--- src/rtl/coin_credit_fsm.sv ---
// coin_credit_fsm: accumulates coin credit, dispenses at PRICE,
// returns change / refunds greedily (10/5/2/1), one coin per cycle.
//
// Ports:
//   clk          rising-edge system clock
//   rst_n        synchronous active-low reset
//   coin_val     coin value from the priority encoder, 0 = none
//   cancel       level request to abort and refund the credit
//   credit       current credit register
//   dispense     one-cycle pulse, release one drink
//   change_valid one-cycle pulse per returned coin
//   change_coin  value of the returned coin while change_valid, else 0
//   coin_reject  one-cycle pulse, inserted coin goes to the return chute
//   busy         high while dispensing or paying change
module coin_credit_fsm #(
    parameter int PRICE    = 15,
    parameter int CREDIT_W = 5
) (
    input  logic                clk,
    input  logic                rst_n,
    input  logic [3:0]          coin_val,
    input  logic                cancel,
    output logic [CREDIT_W-1:0] credit,
    output logic                dispense,
    output logic                change_valid,
    output logic [3:0]          change_coin,
    output logic                coin_reject,
    output logic                busy
);

    typedef enum logic [1:0] {
        IDLE,
        COLLECT,
        DISPENSE,
        CHANGE
    } state_t;

    localparam logic [CREDIT_W:0]   PRICE_X = (CREDIT_W+1)'(PRICE);
    localparam logic [CREDIT_W-1:0] PRICE_C = CREDIT_W'(PRICE);

    state_t            state;
    logic [3:0]        prev_coin;
    logic              coin_armed;
    logic              coin_evt;
    logic              coin_legal;
    logic [CREDIT_W:0] sum;
    logic [3:0]        greedy;

    // An event is a 0 -> nonzero transition, only once a 0 has been
    // seen after reset so a coin held through reset is never counted.
    always_comb begin
        coin_evt   = (coin_val != 4'd0) && (prev_coin == 4'd0)
                     && coin_armed;
        coin_legal = (coin_val == 4'd1) || (coin_val == 4'd2)
                     || (coin_val == 4'd5) || (coin_val == 4'd10);
        sum        = {1'b0, credit} + (CREDIT_W+1)'(coin_val);
    end

    // Largest coin not exceeding the remaining credit.
    always_comb begin
        greedy = 4'd0;
        priority case (1'b1)
            credit >= CREDIT_W'(10): greedy = 4'd10;
            credit >= CREDIT_W'(5):  greedy = 4'd5;
            credit >= CREDIT_W'(2):  greedy = 4'd2;
            credit >= CREDIT_W'(1):  greedy = 4'd1;
            default:                 greedy = 4'd0;
        endcase
    end

    always_ff @(posedge clk) begin
        if (!rst_n) begin
            state        <= IDLE;
            credit       <= '0;
            dispense     <= 1'b0;
            change_valid <= 1'b0;
            change_coin  <= 4'd0;
            coin_reject  <= 1'b0;
            busy         <= 1'b0;
            prev_coin    <= 4'd0;
            coin_armed   <= 1'b0;
        end else begin
            prev_coin <= coin_val;
            if (coin_val == 4'd0) begin
                coin_armed <= 1'b1;
            end
            dispense     <= 1'b0;
            change_valid <= 1'b0;
            change_coin  <= 4'd0;
            coin_reject  <= 1'b0;

            unique case (state)
                IDLE, COLLECT: begin
                    if (cancel && credit != '0) begin
                        // Cancel beats a same-edge coin; refund the
                        // pre-coin credit.
                        state       <= CHANGE;
                        busy        <= 1'b1;
                        coin_reject <= coin_evt;
                    end else if (coin_evt) begin
                        if (!coin_legal) begin
                            coin_reject <= 1'b1;
                        end else begin
                            credit <= sum[CREDIT_W-1:0];
                            if (sum >= PRICE_X) begin
                                state    <= DISPENSE;
                                dispense <= 1'b1;
                                busy     <= 1'b1;
                            end else begin
                                state <= COLLECT;
                            end
                        end
                    end
                end
                DISPENSE: begin
                    coin_reject <= coin_evt;
                    credit      <= credit - PRICE_C;
                    if (credit == PRICE_C) begin
                        state <= IDLE;
                        busy  <= 1'b0;
                    end else begin
                        state <= CHANGE;
                        busy  <= 1'b1;
                    end
                end
                CHANGE: begin
                    coin_reject  <= coin_evt;
                    change_valid <= 1'b1;
                    change_coin  <= greedy;
                    credit       <= credit - CREDIT_W'(greedy);
                    if (credit == CREDIT_W'(greedy)) begin
                        state <= IDLE;
                        busy  <= 1'b0;
                    end
                end
                default: begin
                    state <= IDLE;
                    busy  <= 1'b0;
                end
            endcase
        end
    end

endmodule

--- config.mk ---
export PLATFORM = ihp-sg13g2
export DESIGN_NAME = coin_credit_fsm
export DESIGN_NICKNAME = d
export VERILOG_FILES = /design/src/rtl/coin_credit_fsm.sv
export SDC_FILE = /design/constraint.sdc
export NUM_CORES = 1
export LEC_CHECK = 0
export ABC_CLOCK_PERIOD_IN_PS = 2500
export BUFFER_PORTS_ARGS = -buffer_cell sg13g2_buf_2
export CAP_MARGIN = 20
export CORE_MARGIN = 35
export CORE_UTILIZATION = 35
export CTS_CLUSTER_DIAMETER = 150
export CTS_CLUSTER_SIZE = 8
export DETAILED_ROUTE_END_ITERATION = 8
export GPL_ROUTABILITY_DRIVEN = 0
export SKIP_LAST_GASP = 1
export SLEW_MARGIN = 0
export SYNTH_ARGS = -nofsm -noshare
export SYNTH_HDL_FRONTEND = slang
export SYNTH_SLANG_ARGS = --single-unit
--- constraint.sdc ---
create_clock -name clk -period 2.5 [get_ports clk]
set_clock_uncertainty 0.1 [all_clocks]
set_input_delay 0.25 -clock clk [delete_from_list [all_inputs] [get_ports clk]]
set_output_delay 0.25 -clock clk [all_outputs]
set_load 0.005 [all_outputs]
# Word level (Yosys, flattened, before mapping)
# Cells that the tools add are included.
classes:
  n_reduce_logical: 18
  bitwise: 4
  add_sub_neg: 3
  magnitude_cmp: 5
  muxes: 28
  n_eq_ne: 16
ops:
  columns: ["operator", "count"]
  rows:
  - ["$mux W5", 3]
  - ["$pmux W5 S3", 1]
  - ["$mux W2", 7]
  - ["$mux W1", 12]
  - ["$ne A3 B3 Y1 const B", 3]
  - ["$logic_not A4 Y1", 2]
  - ["$ne A2 B2 Y1 const B", 4]
  - ["$add A5 B4 Y6", 1]
  - ["$ge A6 B4 Y1 const B", 1]
  - ["$pmux W2 S3", 1]
  - ["$reduce_and A3 Y1", 2]
  - ["$eq A5 B4 Y1", 1]
  - ["$eq A5 B4 Y1 const B", 1]
  - ["$ge A5 B1 Y1 const B", 1]
  - ["$ge A5 B2 Y1 const B", 1]
  - ["$ge A5 B3 Y1 const B", 1]
  - ["$ge A5 B4 Y1 const B", 1]
  - ["$reduce_bool A5 Y1", 1]
  - ["$reduce_or A5 Y1", 1]
  - ["$sub A5 B4 Y5", 1]
  - ["$sub A5 B4 Y5 const B", 1]
  - ["$eq A2 B2 Y1 const B", 2]
  - ["$eq A4 B1 Y1 const B", 1]
  - ["$eq A4 B2 Y1 const B", 1]
  - ["other kinds (15)", 23]
word_totals:
  inputBits: 7
  reg_bits: 20
  output_inout_bits: 13
  elab_cells: 83

# Longest topological paths before layout
# Gate-level depths: netlist of run 1.
depth:
  ltp_word: 8
  depth_mapped: 8

# Least setup slack after synthesis of run 1
# No wires, ideal clock.
synth_path:
  path_kind: "input to register"
  startpoint: "input port coin_val[1]"
  endpoint: "register credit[3]"
  setup_time_ps: 128
  path_stages: 7
  setup_slack_ps: 1309
  t_arrival_ps: 964
  cell_sequence: "buf_8 -> or2_1 -> a221oi_1 -> nor3_1 -> nand3b_1 -> xor2_1 -> o21ai_1"
synth_via:
  elab_chain_cells: 6
synth_rtl:
  columns: ["item", "line", "rtl"]
  rows:
  - ["from (decl)", "21", "input logic [3:0] coin_val,"]
  - ["parallel branches: the longest is 6 deep, another holds $add A5 B4 Y6", null, null]
  - ["to (signal assigned)", "104", "credit <= sum[CREDIT_W-1:0];"]
  - ["to (signal assigned)", "117", "credit <= credit - PRICE_C;"]
  - ["to (signal assigned)", "130", "credit <= credit - CREDIT_W'(greedy);"]
  - ["to (decl)", "23", "output logic [CREDIT_W-1:0] credit,"]
# Several ways; the timed one is not identified. The select of a mux whose other input is x is not followed.
# A chain may end at the register's enable or synchronous reset.

# Worst setup path after layout of run 1
layout_path:
  startpoint: "register credit[2]"
  endpoint: "register busy"
layout_via:
  elab_chain_cells: 8
layout_rtl:
  columns: ["item", "line", "rtl"]
  rows:
  - ["$ge A5 B1 Y1", "66", "credit >= CREDIT_W'(1): greedy = 4'd1;"]
  - ["$mux W1", "62", "priority case (1'b1)"]
  - ["$mux W2", "62", null]
  - ["$mux W3", "62", null]
  - ["$mux W4", "62", null]
  - ["$eq A5 B4 Y1", "131", "if (credit == CREDIT_W'(greedy)) begin"]
  - ["$ne A2 B2 Y1 (no line)", null, null]
  - ["$reduce_and A4 Y1 (no line)", null, null]
  - ["to (signal assigned)", "79", "busy <= 1'b0;"]
  - ["to (signal assigned)", "133", "busy <= 1'b0;"]
  - ["to (signal assigned)", "138", "busy <= 1'b0;"]
  - ["to (decl)", "28", "output logic busy"]
# Parallel ways exist; a longest one is shown, timed or not.

==> flow_summary.ini, run 1 <==
[min_path]
min_path_cells = 2
hp-class = input port to flop
hp-start = coin_val[1]
hold_end = prev_coin[1]$_SDFF_PN0_

[floorplan]
die_h_microns = 156
initial_core_util_pct = 36.5
die-area_sq_um = 24500
num_io_pins = 20
num_rows = 22
core_area_sq_um = 7150
die_w_microns = 156
tap_cells = 0

[placement]
numPortBuffers = 19
placed_area_sq_um = 2880
dp_hpwl_microns = 4150

[detailed_routing]
wl_microns = 5260
vias = 1394
drtPass1Iterations = 4
first_iter_violations = 52
routedWlPerCell_microns = 22.1
drt-vias-per-instance = 5.86
ant_nets = 0
drc = 0

[synth]
syn-cell-area_sq_um = 2610
avgSynthCellArea_sq_um = 13.5
yosysSeqAreaShare_pct = 37.5
synthMuxAreaShare_pct = 0.695
syn_inst = 193
yosys.area_share.xor_xnor_pct = 3.34
yosys_warnings = 1
synth_seq_cells = 20
synthSimpleGateAreaFrac_pct = 28.1
synth_cell_types = 31
synth-compound-area-share_pct = 21.5
synth_comb_area_leader = simple AND/OR/NAND/NOR gates

[global_route]
grt.overflow.total = 0
grt_max_degree = 9
grt_usage_pct = 3.01
grt_pass1_wl_microns = 8340
antenna_found_initial = 0
grt_pass1_vias = 1340

[finish]
area_growth_pct = 13.2
layout.nets = 247
layout-drive-gt1-share_pct = 11.8
diodes = 0
design_area_sq_um = 2960
fill_cells = 479

[run]
max-cap-violations = 0

[timing]
fmax_ghz = 0.683
tightest_slew_ns = 0.251
min_period_over_period_pct = 58.6
finalHoldViolCount = 0
min_period_ns = 1.46
rsz0062_at_grt = false
drv_fanout = 0
slew_viol_final = 0
setup_viol = 0
slew_headroom_pct = 90.0
tns_ns = 0

[clocking]
cts_buffers = 5
clockBufferDepth = 2
clk_pin_slew_worst_paths_ns = 0.04
postCtsSetupBuffers = 0
clock-root-buffer = buf_4
cts_tree = done
clk_latency_ns = 0.19
ctsHoldBuffers = 0
clock-sinks = 20
htree_levels = 2
cts_resized = 0

[pwr]
ir_drop_v = 0.00234
p_per_area_nw_per_um2 = 401
p_leak_nw = 268

[setup_path]
reg2reg_from = credit[2]$_SDFFE_PN0P_
cp.arrival_ns = 1.44
start_kind = flop
crit_type = flop to flop
rr_worst_depth = 8
cp.required_ns = 2.47
r2r-end = busy$_SDFFE_PN0P_
path_max_fanout = 8
end_kind = flop
rrSetupSlack_ns = 1.04

[outcome]
status = finished, final reports clean
==> registers in the layout (all words and copies together) (netlist names) <==
name	cells
busy	1
prev_coin	4
credit	5
change_valid	1
coin_armed	1
change_coin	4
coin_reject	1
dispense	1
state	2
==> layout make-up <==
class | instances | area, sq um | share of cell area, %
Timing Repair Buffer | 36 | 296 | 10.0
Sequential cell | 20 | 980 | 33.1
Tie cell | 20 | 145 | 4.91
Inverter | 11 | 59.9 | 2.03
Multi-Input combinational cell | 146 | 1400 | 47.5
Clock buffer | 5 | 72.6 | 2.46
==> synthesized netlist by cell type, drive strengths merged <==
| library cell | instances | share of area [%] |
|---|---|---|
| nor3 | 5 | 2.3 |
| and4 | 2 | 1.1 |
| a22oi | 5 | 2.1 |
| a21o | 3 | 1.5 |
| nor2 | 18 | 5.1 |
| buf | 15 | 6.2 |
| inv | 11 | 2.3 |
| a221oi | 2 | 1.1 |
| or2 | 5 | 1.7 |
| tiehi | 1 | 0.28 |
| nand2b | 4 | 1.4 |
| and2 | 8 | 2.8 |
| nor2b | 4 | 1.4 |
| xnor2 | 5 | 2.8 |
| mux2 | 1 | 0.69 |
| xor2 | 1 | 0.56 |
| o21ai | 29 | 10 |
| nand4 | 2 | 0.83 |
| nand3 | 9 | 3.1 |
| nand2 | 14 | 3.9 |
| dfrbpq | 20 | 38 |
| and3 | 1 | 0.49 |
| nand3b | 3 | 1.5 |
| a21oi | 19 | 6.8 |
| nor4 | 6 | 2.5 |
==> critical path, stage by stage (launching register included) <==
cell and delay (ns):
dfrbpq_1 0.22, buf_1 0.16, buf_1 0.16, nor2_2 0.12, o21ai_1 0.09, nor4_1 0.22, nor2_1 0.09, a21oi_1 0.12
o21ai_1 0.07
==> cell families after synthesis <==
logic type	after synthesis
other cells	1
compound gates	58
flops	20
mux	1
simple gates	81
xor+xnor	6
buf+inv	26
==> per-stage QoR <==
step                      instances  total power [mW]  worst slack [ns]  utilization (%)  hold slack (ns)
after floorplan                 212             0.935              1.31                -            0.175
after global placement          233              1.04              1.08             40.4            0.179
after detailed placement        233              1.04              1.05             40.4            0.185
after CTS                       238              1.19              1.03             41.4            0.111
after global routing            238              1.27             0.888             41.4            0.114
final                           238              1.18              1.04             41.4            0.121
==> power by group <==
group,total (mW),switching (mW),internal (mW)
clock network,0.146,0.0718,0.0735
registers,0.554,0.0442,0.510
logic,0.484,0.299,0.185
==> metal layers <==
layer	vias to the layer above	wire length [microns]	track usage (%)
Metal3	43	1990	4.17
Metal1	754	-	-
Metal5	-	0	0
Metal2	597	3050	8.26
Metal4	0	216	0.0549
==> how the worst max path moves through the flow <==
stage	from	to	slack, ns	depth (start not counted)
after floorplan	coin_val[1]	credit[3]$_SDFFE_PN0P_	1.31	7
after global placement	coin_val[2]	credit[4]$_SDFFE_PN0P_	1.08	8
after detailed placement	credit[2]$_SDFFE_PN0P_	busy$_SDFFE_PN0P_	1.05	8
after CTS	credit[2]$_SDFFE_PN0P_	busy$_SDFFE_PN0P_	1.03	8
after global routing	credit[2]$_SDFFE_PN0P_	busy$_SDFFE_PN0P_	0.89	8
final	credit[2]$_SDFFE_PN0P_	busy$_SDFFE_PN0P_	1.04	8
==> cells in the final DEF (no fill, tap or decap), types with 5 or more instances in the layout <==
master    count
o21ai_1      29
dfrbpq_1     20
tiehi        20
buf_2        19
a21oi_1      18
nor2_1       17
buf_1        17
nand2_1      14
inv_1        11
nand3_1       9
and2_1        8
nor4_1        6
or2_1         5
a22oi_1       5
xnor2_1       5
buf_4         5
No activity file was read; power rests on OpenSTA's default activity.
==> run 2, diff against run 1 <==
ABC_CLOCK_PERIOD_IN_PS = 1500   (was 2500)
clock period = 1.5 ns   (was 2.5 ns; I/O delays follow)
==> run 2 against run 1 <==
Compared with the run above:
- combinational power increased by 75%
- via count grew 1.1%
- register-to-register slack got worse by 0.82 ns
- non-clock buffer count grew 8
- global-route usage hardly changed
- core utilization is 0.86 points higher
- first-iteration DRC count increased by 40%
- total power increased by 70%
- fmax rose by 14%
- critical path depth fell by 1
==> flow_summary.ini, run 2 (synthesis gave the netlist of run 1 again) <==
[floorplan]
initial_core_util_pct = 36.5
tap_cells = 0
die-area_sq_um = 24500
num_rows = 22
die_h_microns = 156
die_w_microns = 156
num_io_pins = 20
core_area_sq_um = 7150

[setup_path]
start_kind = flop
cp.required_ns = 1.47
rr_worst_depth = 7
rrSetupSlack_ns = 0.21
crit_chain = buf_2 -> buf_1 -> nor2b_1 -> nor4_1 -> a21oi_1 -> a22oi_1 -> o21ai_1
cp_slowest_cell = dfrbpq_1
cpPeakStageDelay_ns = 0.24
end_kind = flop
path_max_fanout = 8
crit_type = flop to flop
cp.arrival_ns = 1.26
reg2reg_from = credit[1]$_SDFFE_PN0P_
r2r-end = state[0]$_SDFFE_PN0P_

[clocking]
htree_levels = 2
cts_buffers = 5
ctsHoldBuffers = 0
cts_tree = done
clk_pin_slew_worst_paths_ns = 0.04
clock-sinks = 20
clockBufferDepth = 2
postCtsSetupBuffers = 0
clk_latency_ns = 0.19
clock-root-buffer = buf_4
cts_resized = 0

[outcome]
status = finished, final reports clean

[pwr]
p_leak_nw = 263
ir_drop_v = 0.00325
fin_total_pwr_mw = 2.01
p_per_area_nw_per_um2 = 667

[detailed_routing]
routedWlPerCell_microns = 21.9
drt-vias-per-instance = 5.73
wl_microns = 5380
ant_nets = 0
drtPass1Iterations = 4
first_iter_violations = 73
drc = 0
vias = 1409

[finish]
diodes = 0
layout_common_cells = o21ai_1 (29), buf_1 (23), buf_2 (21)
layout-drive-gt1-share_pct = 12.2
largest_register = credit
layout.nets = 255
reg.largest.list = credit x5, change_coin x4, prev_coin x4
layout_commonest_cell = o21ai_1
area_growth_pct = 15.6
largest_reg_flops = 5

[timing]
rsz0062_at_grt = false
fmax_ghz = 0.777
slew_viol_final = 0
tightest_slew_ns = 0.265
setup_viol = 0
finalHoldViolCount = 0
tns_ns = 0
setup_slack_ns = 0.214
min_period_ns = 1.29
min_period_over_period_pct = 85.8
slew_headroom_pct = 89.4
drv_fanout = 0

[run]
max-cap-violations = 0

[global_route]
grt_max_degree = 9
grt_pass1_vias = 1419
grt.overflow.total = 0
grt_usage_pct = 3.04
grt_pass1_wl_microns = 8500
antenna_found_initial = 0

[min_path]
hp-start = rst_n
hp-class = input port to flop
hold_end = state[1]$_SDFFE_PN0P_
min_path_cells = 3

[placement]
numPortBuffers = 19
dp_hpwl_microns = 4300
pre_cts_slack_ns = 0.225
## run 2: cell count changes in the layout (fill, tap and decap cells not counted), sizes merged
cell  previous run  this run
buf             41        49
## run 2: how the worst max path moves through the flow
| stage | startpoint | endpoint | slack [ns] |
|---|---|---|---|
| 3_5_place_dp | credit[2]$_SDFFE_PN0P_ | busy$_SDFFE_PN0P_ | 0.23 |
| 5_1_grt | credit[2]$_SDFFE_PN0P_ | busy$_SDFFE_PN0P_ | 0.1 |
| 6_report | credit[1]$_SDFFE_PN0P_ | state[0]$_SDFFE_PN0P_ | 0.21 |
| 4_1_cts | credit[2]$_SDFFE_PN0P_ | busy$_SDFFE_PN0P_ | 0.21 |
| 3_3_place_gp | credit[2]$_SDFFE_PN0P_ | credit[4]$_SDFFE_PN0P_ | 0.23 |
| 2_1_floorplan | credit[1]$_SDFFE_PN0P_ | credit[3]$_SDFFE_PN0P_ | 0.34 |
## run 2: routing by layer
metal   wire length, microns  global-route usage, %  up-vias
Metal5                     0                      0        -
Metal4                   161                      0        0
Metal3                  2040                   4.27       32
Metal2                  3170                   8.35      606
Metal1                     -                      -      771
## run 2: metrics by stage
| stage | instance area, sq um | hold WS, ns | std cells | util [%] |
|---|---|---|---|---|
| after floorplan | 2750 | 0.137 | 212 | - |
| after global placement | 2940 | 0.184 | 241 | 41.2 |
| after detailed placement | 2940 | 0.190 | 241 | 41.2 |
| after CTS | 3020 | 0.0361 | 246 | 42.2 |
| after global routing | 3020 | 0.0373 | 246 | 42.2 |
| final | 3020 | 0.0420 | 246 | 42.2 |
## run 2: final cells by class
class,instances,area (sq um)
multi-input cells,146,1400
repair buffers,44,357
fillers,488,4130
inverters,11,59.9
clock buffers,5,72.6
tie cells,20,145
flip-flops and latches,20,980
## run 2: power by group
| part | internal (mW) | switching, mW |
|---|---|---|
| logic | 0.335 | 0.514 |
| clock network | 0.122 | 0.118 |
| registers | 0.850 | 0.0737 |
| total | 1.31 | 0.706 |
## run 2: critical path: cells and delay by family, from the launching register on
family | cells | cell delay, ns
buffers and inverters | 2 | 0.32
AO/OA/AOI/OAI | 3 | 0.27
flip-flops | 1 | 0.24
AND/OR/NAND/NOR | 2 | 0.24
==> run 3, diff against run 2 <==
BUFFER_PORTS_ARGS = -buffer_cell sg13g2_buf_1   (was -buffer_cell sg13g2_buf_2)
==> run 3 against run 2 <==
Compared with the run above:
- die area stayed put
- flip-flop and latch count unchanged
- largest power group unchanged
- via count up 0.35%
- non-clock buffer count stayed put
- core utilization is 0.51 points lower
- global-route usage is essentially flat
- register-to-register slack got worse by 0.02 ns
- sequential share of layout area increased by 0.40 points
- worst hold slack improved by 0.023 ns
- total power shrank 0.19%
- combinational power shrank 2.9%
==> flow_summary.ini, run 3 (synthesis gave the netlist of run 1 again) <==
[pwr]
fin_total_pwr_mw = 2.01
p_per_area_nw_per_um2 = 674
p_leak_nw = 263
ir_drop_v = 0.00581

[timing]
drv_fanout = 0
finalHoldViolCount = 0
rsz0062_at_grt = false
fmax_ghz = 0.764
slew_viol_final = 0
setup_viol = 0
slew_headroom_pct = 89.4
tightest_slew_ns = 0.265
tns_ns = 0
min_period_ns = 1.31
min_period_over_period_pct = 87.3
whs_ns = 0.0655

[finish]
area_growth_pct = 14.2
layout_common_cells = buf_1 (43), o21ai_1 (29), dfrbpq_1 (20), tiehi (20), a21oi_1 (18)
diodes = 0
design_area_sq_um = 2980
largest_register = credit
final_util_pct = 41.7
fill_cells = 480
layout-drive-gt1-share_pct = 4.07
layout_commonest_cell = buf_1
largest_reg_flops = 5
reg.largest.list = credit x5, change_coin x4, prev_coin x4
layout.nets = 255

[detailed_routing]
vias = 1414
ant_nets = 0
drt-vias-per-instance = 5.75
drc = 0
drtPass1Iterations = 4
routedWlPerCell_microns = 22.3
first_iter_violations = 113
wl_microns = 5480

[placement]
dp_hpwl_microns = 4410
placed_area_sq_um = 2910
numPortBuffers = 19

[run]
max-cap-violations = 0

[global_route]
grt_max_degree = 9
grt_usage_pct = 3.08
grt.overflow.total = 0
grt_pass1_vias = 1388
antenna_found_initial = 0
grt_pass1_wl_microns = 8660

[setup_path]
crit_chain = and2_1 -> a221oi_1 -> nor3_1 -> nand3b_1 -> xor2_1 -> o21ai_1
path_delay_family = simple AND/OR/NAND/NOR gates
cp.arrival_ns = 1.27
path_max_fanout = 8
critPathBufInv = 0
end_kind = flop
crit_type = flop to flop
cp_slowest_cell = a221oi_1
cpPeakStageDelay_ns = 0.26
start_kind = flop
cp.required_ns = 1.46

[clocking]
clk_latency_ns = 0.19
cts_tree = done
cts_buffers = 5
clock-root-buffer = buf_4
clock-sinks = 20
postCtsSetupBuffers = 0
htree_levels = 2
clk_pin_slew_worst_paths_ns = 0.04
clockBufferDepth = 2
ctsHoldBuffers = 0
cts_resized = 0

[floorplan]
die-area_sq_um = 24500
die_h_microns = 156
core_area_sq_um = 7150
initial_core_util_pct = 36.5
num_io_pins = 20
num_rows = 22
die_w_microns = 156
tap_cells = 0

[min_path]
hp-class = input port to flop

[outcome]
status = finished, final reports clean
[run 3: final timing paths]
path	endpoint	depth (start not counted)	startpoint	slack [ns]
max	credit[3]$_SDFFE_PN0P_	6	credit[0]$_SDFFE_PN0P_	0.19
max reg2reg	credit[3]$_SDFFE_PN0P_	6	credit[0]$_SDFFE_PN0P_	0.19
min reg2reg	busy$_SDFFE_PN0P_	2	busy$_SDFFE_PN0P_	0.19
min	state[1]$_SDFFE_PN0P_	3	rst_n	0.07
[run 3: area by class of cell]
type                       instances  area (sq um)  share of cell area [%]
clock buffer                       5          72.6                    2.43
inverter                          11          59.9                    2.01
timing repair buffer              44           321                    10.8
sequential                        20           980                    32.9
multi-input combinational        146          1400                    47.0
tie                               20           145                    4.87
[run 3: power breakdown]
group | total (mW) | internal [mW] | switching [mW]
registers | 0.944 | 0.850 | 0.0947
clock network | 0.241 | 0.123 | 0.118
logic | 0.824 | 0.322 | 0.503
total | 2.01 | 1.29 | 0.715
[run 3: metal layers]
| layer | up-vias | global-route usage (%) | wire length [microns] |
|---|---|---|---|
| Metal1 | 770 | - | - |
| Metal2 | 615 | 8.77 | 3300 |
| Metal3 | 29 | 4.08 | 2020 |
| Metal4 | 0 | 0 | 157 |
| Metal5 | - | 0 | 0 |
[run 3: metrics by stage]
stage	setup slack, ns	std cells
2_1_floorplan	0.341	212
3_3_place_gp	0.181	241
3_5_place_dp	0.188	241
4_1_cts	0.206	246
5_1_grt	0.0873	246
6_report	0.191	246
[run 3: worst register-to-register path: cells and delay by family, from the launching register on]
| kind | cells | stage delay (ns) |
|---|---|---|
| AND/OR/NAND/NOR | 3 | 0.36 |
| AO/OA/AOI/OAI | 2 | 0.35 |
| flip-flops | 1 | 0.25 |
| XOR/XNOR | 1 | 0.13 |
